**config.mk**
```make
export PLATFORM = asap7
export DESIGN_NAME = hex_keypad_entry
export DESIGN_NICKNAME = d
export VERILOG_FILES = /design/src/rtl/keypad_pkg.sv /design/src/rtl/sync_2ff.sv /design/src/rtl/hex_keypad_entry.sv
export SDC_FILE = /design/constraint.sdc
export NUM_CORES = 1
export LEC_CHECK = 0
export BUFFER_PORTS_ARGS = -buffer_cell BUFx2_ASAP7_75t_R
export CAP_MARGIN = 40
export CELL_PAD_IN_SITES_DETAIL_PLACEMENT = 0
export CELL_PAD_IN_SITES_GLOBAL_PLACEMENT = 2
export CORE_MARGIN = 1.5
export CORE_UTILIZATION = 41
export CORNER = TC
export CTS_BUF_LIST = BUFx4_ASAP7_75t_R BUFx8_ASAP7_75t_R
export CTS_CLUSTER_DIAMETER = 25
export CTS_CLUSTER_SIZE = 20
export DETAILED_ROUTE_END_ITERATION = 6
export GPL_TIMING_DRIVEN = 0
export PLACE_DENSITY_LB_ADDON = 0.1
export SYNTH_ARGS = -nofsm -noshare
export SYNTH_HDL_FRONTEND = slang
export SYNTH_HIERARCHICAL = 1
export SYNTH_MINIMUM_KEEP_SIZE = 0
export SYNTH_SLANG_ARGS = --single-unit
export TNS_END_PERCENT = 100
```
**constraint.sdc**
```tcl
# times in ps, capacitances in fF
create_clock -name clk -period 535 [get_ports clk]
set_input_delay 133.75 -clock clk [delete_from_list [all_inputs] [get_ports clk]]
set_output_delay 133.75 -clock clk [all_outputs]
set_load 2 [all_outputs]
```
**src/rtl/keypad_pkg.sv**
```systemverilog
// Shared encodings for the hex keypad entry block: FSM states, scan classes
// and the fixed column/digit constants.
package keypad_pkg;

  typedef enum logic [1:0] {
    IDLE     = 2'd0,
    DEBOUNCE = 2'd1,
    HELD     = 2'd2,
    RELEASE  = 2'd3
  } state_t;

  typedef enum logic [1:0] {
    NONE   = 2'd0,
    SINGLE = 2'd1,
    MULTI  = 2'd2
  } scan_class_t;

  localparam logic [3:0] COL_IDLE   = 4'b1110;
  localparam logic [3:0] MAX_DIGITS = 4'd8;

endpackage

```
**src/rtl/sync_2ff.sv**
```systemverilog
// Two-flop synchronizer for the 4 keypad row lines; idles high (no key
// pressed) out of reset.
module sync_2ff (
  input  logic       clk,
  input  logic       rst,
  input  logic [3:0] d,
  output logic [3:0] q
);

  logic [3:0] meta;

  // NOTE: sequential state uses non-blocking assignments so every flop samples
  // pre-edge values, independent of statement order.
  always_ff @(posedge clk or posedge rst) begin
    if (rst) begin
      meta <= 4'b1111;
      q    <= 4'b1111;
    end else begin
      meta <= d;
      q    <= meta;
    end
  end

endmodule

```
**src/rtl/hex_keypad_entry.sv**
```systemverilog
// 4x4 hex keypad scanner with debounce; accepted keys shift into a 32-bit
// operand register that feeds the display and ALU.
module hex_keypad_entry
  import keypad_pkg::*;
#(
  parameter int SCAN_DIV_W     = 11,
  parameter int DEBOUNCE_SCANS = 4
) (
  input  logic        clk,
  input  logic        rst,
  input  logic [3:0]  row,
  input  logic        clear,
  output logic [3:0]  col,
  output logic [31:0] value,
  output logic [3:0]  key_code,
  output logic        key_valid,
  output logic [3:0]  digit_count
);

  localparam logic [3:0] DS_CNT = 4'(DEBOUNCE_SCANS);

  logic [3:0]            row_sync;
  logic [SCAN_DIV_W-1:0] divider;
  logic                  tick;
  logic [1:0]            col_idx;
  logic                  scan_done;

  // Per-scan accumulation: low count saturates at 2 (anything >1 is MULTI).
  logic [1:0]  acc_cnt;
  logic [3:0]  acc_code;
  logic [1:0]  cur_cnt, base_cnt, scan_cnt;
  logic [1:0]  cur_row;
  logic [3:0]  base_code, scan_code;
  logic [2:0]  sum_cnt;
  scan_class_t scan_class;

  state_t      state, state_n;
  logic [3:0]  cand, cand_n;
  logic [3:0]  cnt, cnt_n;
  logic        accept;

  sync_2ff u_sync (
    .clk (clk),
    .rst (rst),
    .d   (row),
    .q   (row_sync)
  );

  assign tick      = &divider;
  assign scan_done = tick && (col_idx == 2'd3);
  assign col       = ~((~COL_IDLE) << col_idx);

  always_ff @(posedge clk or posedge rst) begin
    if (rst) begin
      divider  <= '0;
      col_idx  <= 2'd0;
      acc_cnt  <= 2'd0;
      acc_code <= 4'd0;
    end else begin
      divider <= divider + SCAN_DIV_W'(1);
      if (tick) begin
        col_idx  <= col_idx + 2'd1;
        acc_cnt  <= scan_cnt;
        acc_code <= scan_code;
      end
    end
  end

  // Fold the current column's sample into the running scan result; column 0
  // starts a fresh scan so the stored accumulator is ignored there.
  always_comb begin
    // NOTE: every combinational output gets a default first so no path leaves
    // it unassigned and a latch is never inferred.
    cur_cnt = 2'd0;
    cur_row = 2'd0;
    for (int r = 0; r < 4; r++) begin
      if (!row_sync[r]) begin
        if (cur_cnt != 2'd2) cur_cnt = cur_cnt + 2'd1;
        cur_row = 2'(r);
      end
    end
    base_cnt  = (col_idx == 2'd0) ? 2'd0 : acc_cnt;
    base_code = (col_idx == 2'd0) ? 4'd0 : acc_code;
    sum_cnt   = {1'b0, base_cnt} + {1'b0, cur_cnt};
    scan_cnt  = (sum_cnt >= 3'd2) ? 2'd2 : sum_cnt[1:0];
    scan_code = (base_cnt == 2'd0 && cur_cnt == 2'd1) ? {cur_row, col_idx} : base_code;
    case (scan_cnt)
      2'd0:    scan_class = NONE;
      2'd1:    scan_class = SINGLE;
      default: scan_class = MULTI;
    endcase
  end

  always_ff @(posedge clk or posedge rst) begin
    if (rst) begin
      state <= IDLE;
      cand  <= 4'd0;
      cnt   <= 4'd0;
    end else begin
      state <= state_n;
      cand  <= cand_n;
      cnt   <= cnt_n;
    end
  end

  always_comb begin
    state_n = state;
    cand_n  = cand;
    cnt_n   = cnt;
    accept  = 1'b0;
    if (scan_done) begin
      unique case (state)
        IDLE: begin
          if (scan_class == SINGLE) begin
            cand_n = scan_code;
            cnt_n  = 4'd1;
            if (DS_CNT <= 4'd1) begin
              accept  = 1'b1;
              state_n = HELD;
            end else begin
              state_n = DEBOUNCE;
            end
          end
        end
        DEBOUNCE: begin
          if (scan_class != SINGLE) begin
            state_n = IDLE;
          end else if (scan_code == cand) begin
            cnt_n = cnt + 4'd1;
            if (cnt_n >= DS_CNT) begin
              accept  = 1'b1;
              state_n = HELD;
            end
          end else begin
            cand_n = scan_code;
            cnt_n  = 4'd1;
          end
        end
        HELD: begin
          // No rollover: extra keys while held are ignored until full release.
          if (scan_class == NONE) begin
            cnt_n   = 4'd1;
            state_n = (DS_CNT <= 4'd1) ? IDLE : RELEASE;
          end
        end
        RELEASE: begin
          if (scan_class == NONE) begin
            cnt_n = cnt + 4'd1;
            if (cnt_n >= DS_CNT) state_n = IDLE;
          end else begin
            state_n = HELD;
          end
        end
      endcase
    end
  end

  // clear has priority over an accept for the operand, but the key report
  // itself still updates.
  always_ff @(posedge clk or posedge rst) begin
    if (rst) begin
      key_valid   <= 1'b0;
      key_code    <= 4'd0;
      value       <= 32'd0;
      digit_count <= 4'd0;
    end else begin
      key_valid <= accept;
      if (accept) key_code <= cand_n;
      if (clear) begin
        value       <= 32'd0;
        digit_count <= 4'd0;
      end else if (accept) begin
        value <= {value[27:0], cand_n};
        if (digit_count < MAX_DIGITS) digit_count <= digit_count + 4'd1;
      end
    end
  end

endmodule

```
# Word level (Yosys, flattened, before mapping)
# Index checks and enable logic that the tools add are counted.
# classes
n_addsub	8
order_cmp	3
n_eq_ne	19
shift	1
mux	44
bitwise	1
n_reduce_logical	13
# op_table
operator	n
two-way mux 32 bit	2
two-way mux 4 bit	14
two-way mux 2 bit	17
case mux 4 bit (4 select lines)	1
!= test 2 bit (second input constant)	7
adder 11 x 1 -> 11 bit (second input constant)	1
AND reduction 11 bit	1
logical NOT 2 bit	5
!= test 3 bit (second input constant)	3
adder 2 x 1 -> 2 bit (second input constant)	4
adder 4 x 1 -> 4 bit (second input constant)	2
== test 2 x 1 -> 1 bit (second input constant)	4
case mux 2 bit (4 select lines)	1
case mux 4 bit (2 select lines)	1
two-way mux 1 bit	7
== test 2 bit (second input constant)	3
AND reduction 6 bit	1
AND reduction 5 bit	1
== test 4 bit	1
greater-or-equal comparator 4 x 3 -> 1 bit (second input constant)	1
less-than comparator 4 bit (second input constant)	1
inverter 4 bit	1
case mux 2 bit (2 select lines)	1
nonzero test 2 bit	2
other kinds (6)	7
# word_totals
reg_bits	78
inputBits	7
out_inout_bits	45

# Longest topological paths before layout
# Gate-level depths: netlist of run 1.
# logic_depth
depth_word	21
ltp_mapped	12

# Hierarchy
# Netlist of run 1, hierarchy kept.
# by_module_without_submodules
module	n_inst	cells_per_inst	area_each_um2
hex_keypad_entry	1	377	55.069
sync_2ff	1	18	3.732

# Worst setup path before layout of run 1
# No wires, ideal clock.
# synth_timing
kind	register to register
startpoint	register divider[0]
endpoint	register value[15]
setup_time_ps	19.7
arrival_time_ps	391.8
required_time_ps	515.3
slack_ps	123.5
path_stages_with_launch	11
n_path_buf	3
synth_period_minus_slack_ps	411.5
path_cell_list	DFFASRHQNx1 OR5x1 OR4x1 BUFx3 OR3x1 OR4x1 OR3x1 BUFx3 BUFx6f NAND2x1 OA211x2
# synth_between
elab_chain_len	4
# synth_rtl
item	line_no	rtl
start: declaration	hex_keypad_entry.sv:23	logic [SCAN_DIV_W-1:0] divider;
start signal: assignment	hex_keypad_entry.sv:60	divider <= divider + SCAN_DIV_W'(1);
AND reduction 11 bit	hex_keypad_entry.sv:49	assign tick = &divider;
logical AND 1 bit	hex_keypad_entry.sv:50	assign scan_done = tick && (col_idx == 2'd3);
two-way mux 1 bit	hex_keypad_entry.sv:111	if (scan_done) begin
nonzero test 2 bit (no line)	--	
end signal: assignment	hex_keypad_entry.sv:173	value <= {value[27:0], cand_n};
end: declaration	hex_keypad_entry.sv:14	output logic [31:0] value,
# No other way between the ends.
# A chain may end at the register's enable or synchronous reset.

# Worst setup path in the final report of run 1
# Same ends and word-level chain as after synthesis.

==> results of run 1 <==
power groups by stage:
| stage | clock network (µW) | registers (µW) | logic, µW |
|---|---|---|---|
| 4_1_cts | 110 | 100 | 21.2 |
| 3_5_place_dp | 0 | 103 | 21.1 |
| 3_3_place_gp | 0 | 103 | 19.5 |
| 2_1_floorplan | 0 | 103 | 16.9 |
| 5_1_grt | 116 | 100 | 22.7 |
| 6_report | 107 | 100 | 21.1 |
layout make-up:
class	instances	area [µm²]
plain buffers	26	2.27
clock buffers	12	1.37
clock inverters	4	0.248
fillers	745	68.0
inverters	65	3.12
multi-input cells	224	23.8
flip-flops and latches	78	29.6
well taps	86	2.51
tie cells	78	3.41
repair buffers	52	4.29
state kept, by name (all words and copies together), names as in the netlist:
signal       count
value           32
divider         11
acc_code         4
cand             4
cnt              4
digit_count      4
key_code         4
u_sync/meta      4
u_sync/q         4
acc_cnt          2
col_idx          2
state            2
key_valid        1
metrics by stage:
step | utilization, % | area (µm²)
6_report | 50.9 | 70.6
4_1_cts | 50.9 | 70.6
5_1_grt | 50.9 | 70.6
3_3_place_gp | 49.3 | 68.3
3_5_place_dp | 49.8 | 68.9
2_1_floorplan | - | 62.1
synthesized netlist by cell type, drive strengths merged, types with 2 or more instances:
master	count
DFFASRHQN	78
XOR2	11
AND2	6
OAI21	9
AND3	4
AO21	22
OA211	33
OR3	20
TIEHI	2
AOI22	4
NOR2	13
OR2	10
BUF	26
AOI21	11
AOI211	4
OA21	10
OR4	6
OAI22	2
XNOR2	2
NOR3	2
INV	65
NAND2	46
metal layers:
layer | up-vias | global-route usage [%]
M1 | 1491 | -
M2 | 2240 | 14.8
M3 | 195 | 11.6
M4 | 46 | 1.86
M5 | 0 | 2.52
M6 | 0 | 0
M7 | - | 0
cell families (layout without fill, tap and decap cells):
| logic type | count (synthesis) | count (layout) |
|---|---|---|
| compound gates | 100 | 100 |
| xor+xnor | 13 | 13 |
| fa+ha+maj | 1 | 1 |
| buf+inv | 91 | 159 |
| flops | 78 | 78 |
| other cells | 2 | 78 |
| simple gates | 110 | 110 |
worst min-delay path by stage:
stage                                         from                     to
after CTS                 u_sync/meta[2]$_DFF_PP1_  u_sync/q[2]$_DFF_PP1_
after global routing      u_sync/meta[2]$_DFF_PP1_  u_sync/q[2]$_DFF_PP1_
after detailed placement  u_sync/meta[2]$_DFF_PP1_  u_sync/q[2]$_DFF_PP1_
after floorplan           u_sync/meta[0]$_DFF_PP1_  u_sync/q[0]$_DFF_PP1_
after global placement    u_sync/meta[0]$_DFF_PP1_  u_sync/q[0]$_DFF_PP1_
final                     u_sync/meta[2]$_DFF_PP1_  u_sync/q[2]$_DFF_PP1_
worst max-delay path: stages (launching register included):
cell and delay [ps]:
DFFASRHQNx1 79, OR5x1 61, OR4x1 44, BUFx3 28, OR3x1 36, OR4x1 48
OR3x1 33, BUFx3 27, BUFx6f 28, NAND2x1 12, OA211x2 28
==> flow_summary.toml, run 1 <==
[status]
status = "finished, final reports clean"

[synth]
yosysSeqAreaShare_pct = 50.3
syn_inst = 395
ys_seq_elements = 78
synth_xor_area_share_pct = 3.55
async_flop_share_pct = 100
mappedNetlistArea_um2 = 58.8
synth.distinct_cells = 36
synth-simple-area-share_pct = 17.2
yosys.area.top_type = "DFFASRHQNx1"
synth_top_area_share_pct = 50.3
ys_top_cells_by_area = "DFFASRHQNx1 (50%), NAND2x1 (6.8%), OA211x2 (6.5%), INVx1 (4.2%), AO21x1 (3.3%)"
synth_comb_area_leader = "compound AO/OA/AOI/OAI gates"
synthAdderAreaFrac_pct = 0.223
synth_area_per_cell_um2 = 0.149
synth_compound_gate_area_share_pct = 19.5
ys.flop_type = "DFFASRHQNx1"
ys_warn_count = 33

[clocking]
cts_setup_buffers = 0
cts-root-buf = "BUFx4"
cts_tree = "built"
cts.sinks = 78
cts_max_path_buffers = 2
numCtsBuffers = 9
clock_latency_ps = 64
htreeDepth = 3
clk_pin_slew_ps = 24
cts_resized = 0
cts_hold_buf = 0

[detailed_routing]
drc = 0
wirelength_m2_um = 452
vias_per_cell = 6.36
dr_total_vias = 3972
firstDrtPassIters = 3
drt_iter0_markers = 156
dr_wl_m3_um = 529
wl_um = 1100
m4_wirelength_um = 72
top_layer = "M5"
route.detailed.wl_per_inst_um = 1.75
final_antenna_net_count = 0

[finish]
syn2layout_area_growth_pct = 20.0
layout_common_cells = "DFFASRHQNx1 (78), TIEHIx1 (78), BUFx2 (64)"
finalNonFillerCells = 625
diodes = 0
final_nets = 541
layout-drive-gt1-share_pct = 33.8

[sta]
finalSetupTns_ps = 0
rsz0062_at_grt = "no"
min_period_ps = 448
fin_skew_ps = 4.61
min_period_over_period_pct = 83.6
relSlewSlack_pct = 71.8
whs_ps = 50.8
clock.fmax_mhz = 2230
worstMarginPinSlew_ps = 90.2
setup_ws_ps = 87.5
hold_viol = 0
maxSlewViolCount = 0
finalSetupViolations = 0

[die]
fp.dieW_um = 15.0
start_util_pct = 42.4
rows = 43
die_area_um2 = 224
io_pins = 52
die_h_um = 15.0
coreArea_um2 = 139

[setup_path]
worstReg2RegStart = "divider[0]$_DFF_PP0_"
rr_worst_depth = 10
crit_path_end_kind = "flip-flop"
worst-r2r-setup-slack_ps = 87
cp-start-kind = "flip-flop"
startpoint = "divider[0]$_DFF_PP0_"
crit_fanout = 10
critPathKind = "flip-flop to flip-flop"
cp_data_required_time_ps = 581
arrival_ps = 494
endpoint = "value[15]$_DFFE_PP0P_"
reg2reg_to = "value[15]$_DFFE_PP0P_"

[power_and_ir_drop]
ir_drop_mv = 1.40
clock_power_share_pct = 46.9
switching_share_pct = 32.6
p_comb_share_pct = 9.2
p_int_uw = 154
power_uw = 228
powerDensity_mw_per_mm2 = 3240
p_leak_uw = 0.0559
seqPwrFrac_pct = 43.8
switching_power_uw = 74.4

[grt]
grt_pass1_wl_um = 1840
grtUsageTotal_pct = 6.25
gr-total-overflow = 0
grt_pass1_vias = 3633
grt_max_degree = 32

[placement]
gp_congestion = 0.517
place_hpwl_um = 802
dpl_worst_slack_ps = 94.1
port_buffers = 50
dpl.cell_count = 609

[job]
drv_cap = 0

[worst_hold_path]
worstHoldPathCells = 1
hold_class = "flip-flop to flip-flop"
(Power assumes the default switching activity.)
==> inputs of run 2 (changes only) <==
- clock period: 535 -> 455 ps (I/O delays scaled with it)
==> run 2 against run 1 <==
- total power is 18% higher
- first-iteration DRC count increased by 1.9%
- worst setup slack got worse by 76 ps
- combinational power increased by 18%
- cell area rose by 0.37%
- die area stayed put
- largest cell class unchanged
- routed wire length increased by 0.27%
- clock skew rose by 0.14 ps
- cell count grew 0.48%
- clock power grew 18%
- flip-flop and latch count is the same
- clock-buffer cell count stayed put
==> flow_summary.toml, run 2 (synthesis results as in run 1) <==
[finish]
final-seq-area_um2 = 29.6
layout_common_cells = "DFFASRHQNx1 (78), TIEHIx1 (78), BUFx2 (64)"
regMostFlops = "value"
fin_area_um2 = 70.8
syn2layout_area_growth_pct = 20.4
layout-drive-gt1-share_pct = 34.1
largest_reg_flops = 32
multi_input_area_um2 = 23.8
n_fill_cell = 749
diodes = 0
final_nets = 544
reg_top3 = "value x32, divider x11"

[detailed_routing]
firstDrtPassIters = 3
drt_iter0_markers = 159
drc = 0
vias_per_cell = 6.36
route.detailed.wl_per_inst_um = 1.75
final_antenna_net_count = 0
dr_total_vias = 3995
wl_um = 1100

[clocking]
clock_latency_ps = 64
cts.sinks = 78
cts-root-buf = "BUFx4"
cts_tree = "built"
htreeDepth = 3
cts_hold_buf = 0
cts_max_path_buffers = 2
clk_pin_slew_ps = 24
cts_resized = 0
numCtsBuffers = 9

[sta]
min_period_ps = 444
worstMarginPinSlew_ps = 89.8
rsz0062_at_grt = "no"
finalSetupTns_ps = 0
relSlewSlack_pct = 72.0
finalSetupViolations = 0
min_period_over_period_pct = 97.5
hold_viol = 0
fin_skew_ps = 4.74
maxSlewViolCount = 0
clock.fmax_mhz = 2250

[setup_path]
crit_path_end_kind = "flip-flop"
cpPeakStageDelay_ps = 72
crit_cells = 10
arrival_ps = 490
worstReg2RegStart = "divider[2]$_DFF_PP0_"
cp_top_family = "simple AND/OR/NAND/NOR gates"
reg2reg_to = "value[15]$_DFFE_PP0P_"
critPathKind = "flip-flop to flip-flop"
crit_buf_inv = 3
cp-start-kind = "flip-flop"
cp_data_required_time_ps = 501
crit_chain = "OR5x1 > OR4x1 > BUFx3 > OR3x1 > OR4x1 > OR3x1 > BUFx3 > BUFx6f > NAND2x1 > OA211x2"
rr_worst_depth = 10
crit_fanout = 10
worst-r2r-setup-slack_ps = 11
startpoint = "divider[2]$_DFF_PP0_"
endpoint = "value[15]$_DFFE_PP0P_"
slowest_stage = "DFFASRHQNx1"

[job]
drv_cap = 0

[grt]
gr-total-overflow = 0
grt_pass1_wl_um = 1840
grt_pass1_vias = 3633
grtUsageTotal_pct = 6.25
grt_max_degree = 32

[die]
fp.dieW_um = 15.0
die_area_um2 = 224
coreArea_um2 = 139
io_pins = 52
die_h_um = 15.0
start_util_pct = 42.4
rows = 43

[status]
status = "finished, final reports clean"

[power_and_ir_drop]
powerDensity_mw_per_mm2 = 3790
ir_drop_mv = 1.64
p_leak_uw = 0.0565

[placement]
gp_congestion = 0.517
dpl-instance-area_um2 = 68.9
port_buffers = 50
place_hpwl_um = 802

[worst_hold_path]
hold_class = "input port to flip-flop"
## run 2: layer usage
| layer | GRT usage, % | wire (µm) | up-vias |
|---|---|---|---|
| M7 | 0 | 0 | - |
| M6 | 0 | 0 | 0 |
| M5 | 2.52 | 41 | 0 |
| M4 | 1.86 | 71 | 46 |
| M3 | 11.6 | 529 | 195 |
| M2 | 14.8 | 455 | 2257 |
| M1 | - | - | 1497 |
## run 2: worst min path at each step
| stage | startpoint | to | slack [ps] | cells past startpoint |
|---|---|---|---|---|
| floorplan | u_sync/meta[0]$_DFF_PP1_ | u_sync/q[0]$_DFF_PP1_ | 51 | 1 |
| global placement | u_sync/meta[0]$_DFF_PP1_ | u_sync/q[0]$_DFF_PP1_ | 52 | 1 |
| CTS | row[0] | u_sync/meta[0]$_DFF_PP1_ | 45 | 1 |
| finish | row[0] | u_sync/meta[0]$_DFF_PP1_ | 48 | 1 |
| detailed placement | u_sync/meta[2]$_DFF_PP1_ | u_sync/q[2]$_DFF_PP1_ | 52 | 1 |
| global route | row[0] | u_sync/meta[0]$_DFF_PP1_ | 42 | 1 |
## run 2: layout make-up
class,instances,area share [%]
inverters,65,4.41
tie cells,78,4.82
repair buffers,55,6.42
well taps,86,3.54
flip-flops and latches,78,41.8
clock buffers,12,1.94
clock inverters,4,0.350
multi-input cells,224,33.6
plain buffers,26,3.21
## run 2: worst reg2reg max path, stage delays in order (launching register included)
cell and delay (ps):
DFFASRHQNx1 72, OR5x1 64, OR4x1 44, BUFx3 28, OR3x1 38, OR4x1 49
OR3x1 34, BUFx3 27, BUFx6f 29, NAND2x1 14, OA211x2 28
## run 2: per-stage QoR
step,hold WS (ps),worst slack [ps],power (µW),utilization [%],std cells
detailed placement,51.7,14.1,146,49.8,609
CTS,44.5,9.04,272,50.9,625
floorplan,51.4,43.5,141,-,471
global route,41.7,0.776,280,51.1,628
global placement,51.6,16.1,145,49.3,607
finish,47.7,11.2,268,51.1,628
## run 2: what timing repair did
| item | in CTS | in global routing |
|---|---|---|
| hold endpoints to repair | 0 | 0 |
| setup buffers | 0 | 3 |
| setup endpoints to repair | 0 | 21 |
## run 2: where the power goes
| group | total, µW | switching, µW | internal, µW |
|---|---|---|---|
| registers | 118 | 0.789 | 117 |
| logic | 24.8 | 17.2 | 7.50 |
| clock network | 126 | 69.4 | 56.5 |
| total | 268 | 87.5 | 181 |
==> inputs of run 3 (changes only) <==
- PLACE_DENSITY: not set -> 0.95
- PLACE_DENSITY_LB_ADDON: 0.1 -> not set
==> run 3 against run 2 <==
- sequential power barely moved
- largest cell class unchanged
- die area did not move
- cell area rose by 0.14%
- flip-flop and latch count did not move
- worst setup slack improved by 4.9 ps
- routed wire length fell by 0.64%
- combinational power barely moved
- first-iteration DRC count fell by 30%
- sequential share of layout area fell by 0.060 points
- non-clock buffer count rose by 1
- largest power group unchanged
- critical endpoint is now value[19]$_DFFE_PP0P_
- clock skew rose by 0.65 ps
- critical path depth did not move
==> flow_summary.toml, run 3 (synthesis results as in run 1) <==
[clocking]
cts.sinks = 78
cts_max_path_buffers = 2
cts-root-buf = "BUFx4"
clock_latency_ps = 65
cts_hold_buf = 0
cts_tree = "built"
numCtsBuffers = 9
clk_pin_slew_ps = 23
htreeDepth = 3

[placement]
gp_congestion = 0.522
port_buffers = 50
place_hpwl_um = 809
dpl_worst_slack_ps = 16.0
dpl-instance-area_um2 = 68.9

[setup_path]
critPathKind = "flip-flop to flip-flop"
crit_buf_inv = 3
slowest_stage = "DFFASRHQNx1"
cp-start-kind = "flip-flop"
crit_chain = "OR5x1 > OR4x1 > BUFx3 > OR3x1 > OR4x1 > OR3x1 > BUFx3 > BUFx6f > NAND2x1 > OA211x2"
arrival_ps = 486
cp_data_required_time_ps = 502
crit_path_end_kind = "flip-flop"
cpPeakStageDelay_ps = 73
cp_top_family = "simple AND/OR/NAND/NOR gates"
crit_fanout = 10

[sta]
clock.fmax_mhz = 2280
relSlewSlack_pct = 66.0
finalSetupTns_ps = 0
rsz0062_at_grt = "no"
hold_viol = 0
min_period_over_period_pct = 96.5
whs_ps = 49.4
maxSlewViolCount = 0
worstMarginPinSlew_ps = 109
fin_skew_ps = 5.39
setup_ws_ps = 16.0
finalSetupViolations = 0
min_period_ps = 439

[finish]
final_nets = 545
n_fill_cell = 742
reg_top3 = "value x32, divider x11"
syn2layout_area_growth_pct = 20.6
regMostFlops = "value"
largest_reg_flops = 32
layout_common_cells = "DFFASRHQNx1 (78), TIEHIx1 (78), BUFx2 (64)"
diodes = 0
layout-drive-gt1-share_pct = 34.3
fin_area_um2 = 70.9

[grt]
gr-total-overflow = 0
grtUsageTotal_pct = 6.11
grt_pass1_wl_um = 1780
grt_pass1_vias = 3674
grt_max_degree = 26

[die]
start_util_pct = 42.4
coreArea_um2 = 139
die_area_um2 = 224
rows = 43
die_h_um = 15.0
fp.dieW_um = 15.0
io_pins = 52

[power_and_ir_drop]
p_leak_uw = 0.0567
powerDensity_mw_per_mm2 = 3800
ir_drop_mv = 1.39

[detailed_routing]
firstDrtPassIters = 3
vias_per_cell = 6.32
wl_um = 1090
dr_total_vias = 3973
final_antenna_net_count = 0
drc = 0
drt_iter0_markers = 112
route.detailed.wl_per_inst_um = 1.73

[status]
status = "finished, final reports clean"

[job]
drv_cap = 0

[worst_hold_path]
hold_class = "input port to flip-flop"
[run 3: cell types whose count changed in the layout (fill, tap and decap cells not counted)]
cell   change
BUFx4      +2
INVx2      -2
BUFx3      +1
BUFx8      -1
INVx5      +1
[run 3: path summary, 6_finish.rpt]
| check | startpoint | slack (ps) | cells after the start | endpoint |
|---|---|---|---|---|
| worst max-delay path | divider[2]$_DFF_PP0_ | 16 | 10 | value[19]$_DFFE_PP0P_ |
| worst min-delay path | row[2] | 49 | 1 | u_sync/meta[2]$_DFF_PP1_ |
| worst min register to register | u_sync/meta[1]$_DFF_PP1_ | 51 | 1 | u_sync/q[1]$_DFF_PP1_ |
| max in group asynchronous | rst | 274 | 4 | value[24]$_DFFE_PP0P_ |
| min in group asynchronous | rst | 57 | 2 | u_sync/q[1]$_DFF_PP1_ |
| worst max register to register | divider[2]$_DFF_PP0_ | 16 | 10 | value[19]$_DFFE_PP0P_ |
[run 3: cell type report]
type,instances,area [µm²],share of cell area [%]
clock inverter,3,0.233,0.329
timing repair buffer,56,4.64,6.54
tie,78,3.41,4.81
buffer,26,2.27,3.21
multi-input combinational,224,23.8,33.5
tap,86,2.51,3.54
inverter,65,3.12,4.40
clock buffer,13,1.40,1.97
sequential,78,29.6,41.7
[run 3: metal layers]
metal / wire length (µm) / vias to the layer above / GRT usage [%]
M1: - / 1499 / -
M2: 429 / 2240 / 13.5
M3: 544 / 186 / 12.0
M4: 75 / 48 / 1.83
M5: 41 / 0 / 2.56
M6: 0 / 0 / 0
M7: 0 / - / 0
[run 3: power by group]
group	switching, µW	leakage [µW]	internal [µW]
Sequential	0.781	0.0115	117
Combinational	17.4	0.0434	7.50
Clock	69.9	0.00193	57.2
[run 3: repair_timing]
action / in CTS / in global routing
endpoints found under the setup margin: 0 / 6
gates resized for setup: 0 / 0
setup buffers: 0 / 4
[run 3: metrics by stage]
stage               std cells  utilization (%)  power (µW)
floorplan                 471                -         141
global placement          607             49.3         144
detailed placement        609             49.8         146
CTS                       625             50.9         272
global route              629             51.2         281
finish                    629             51.2         270
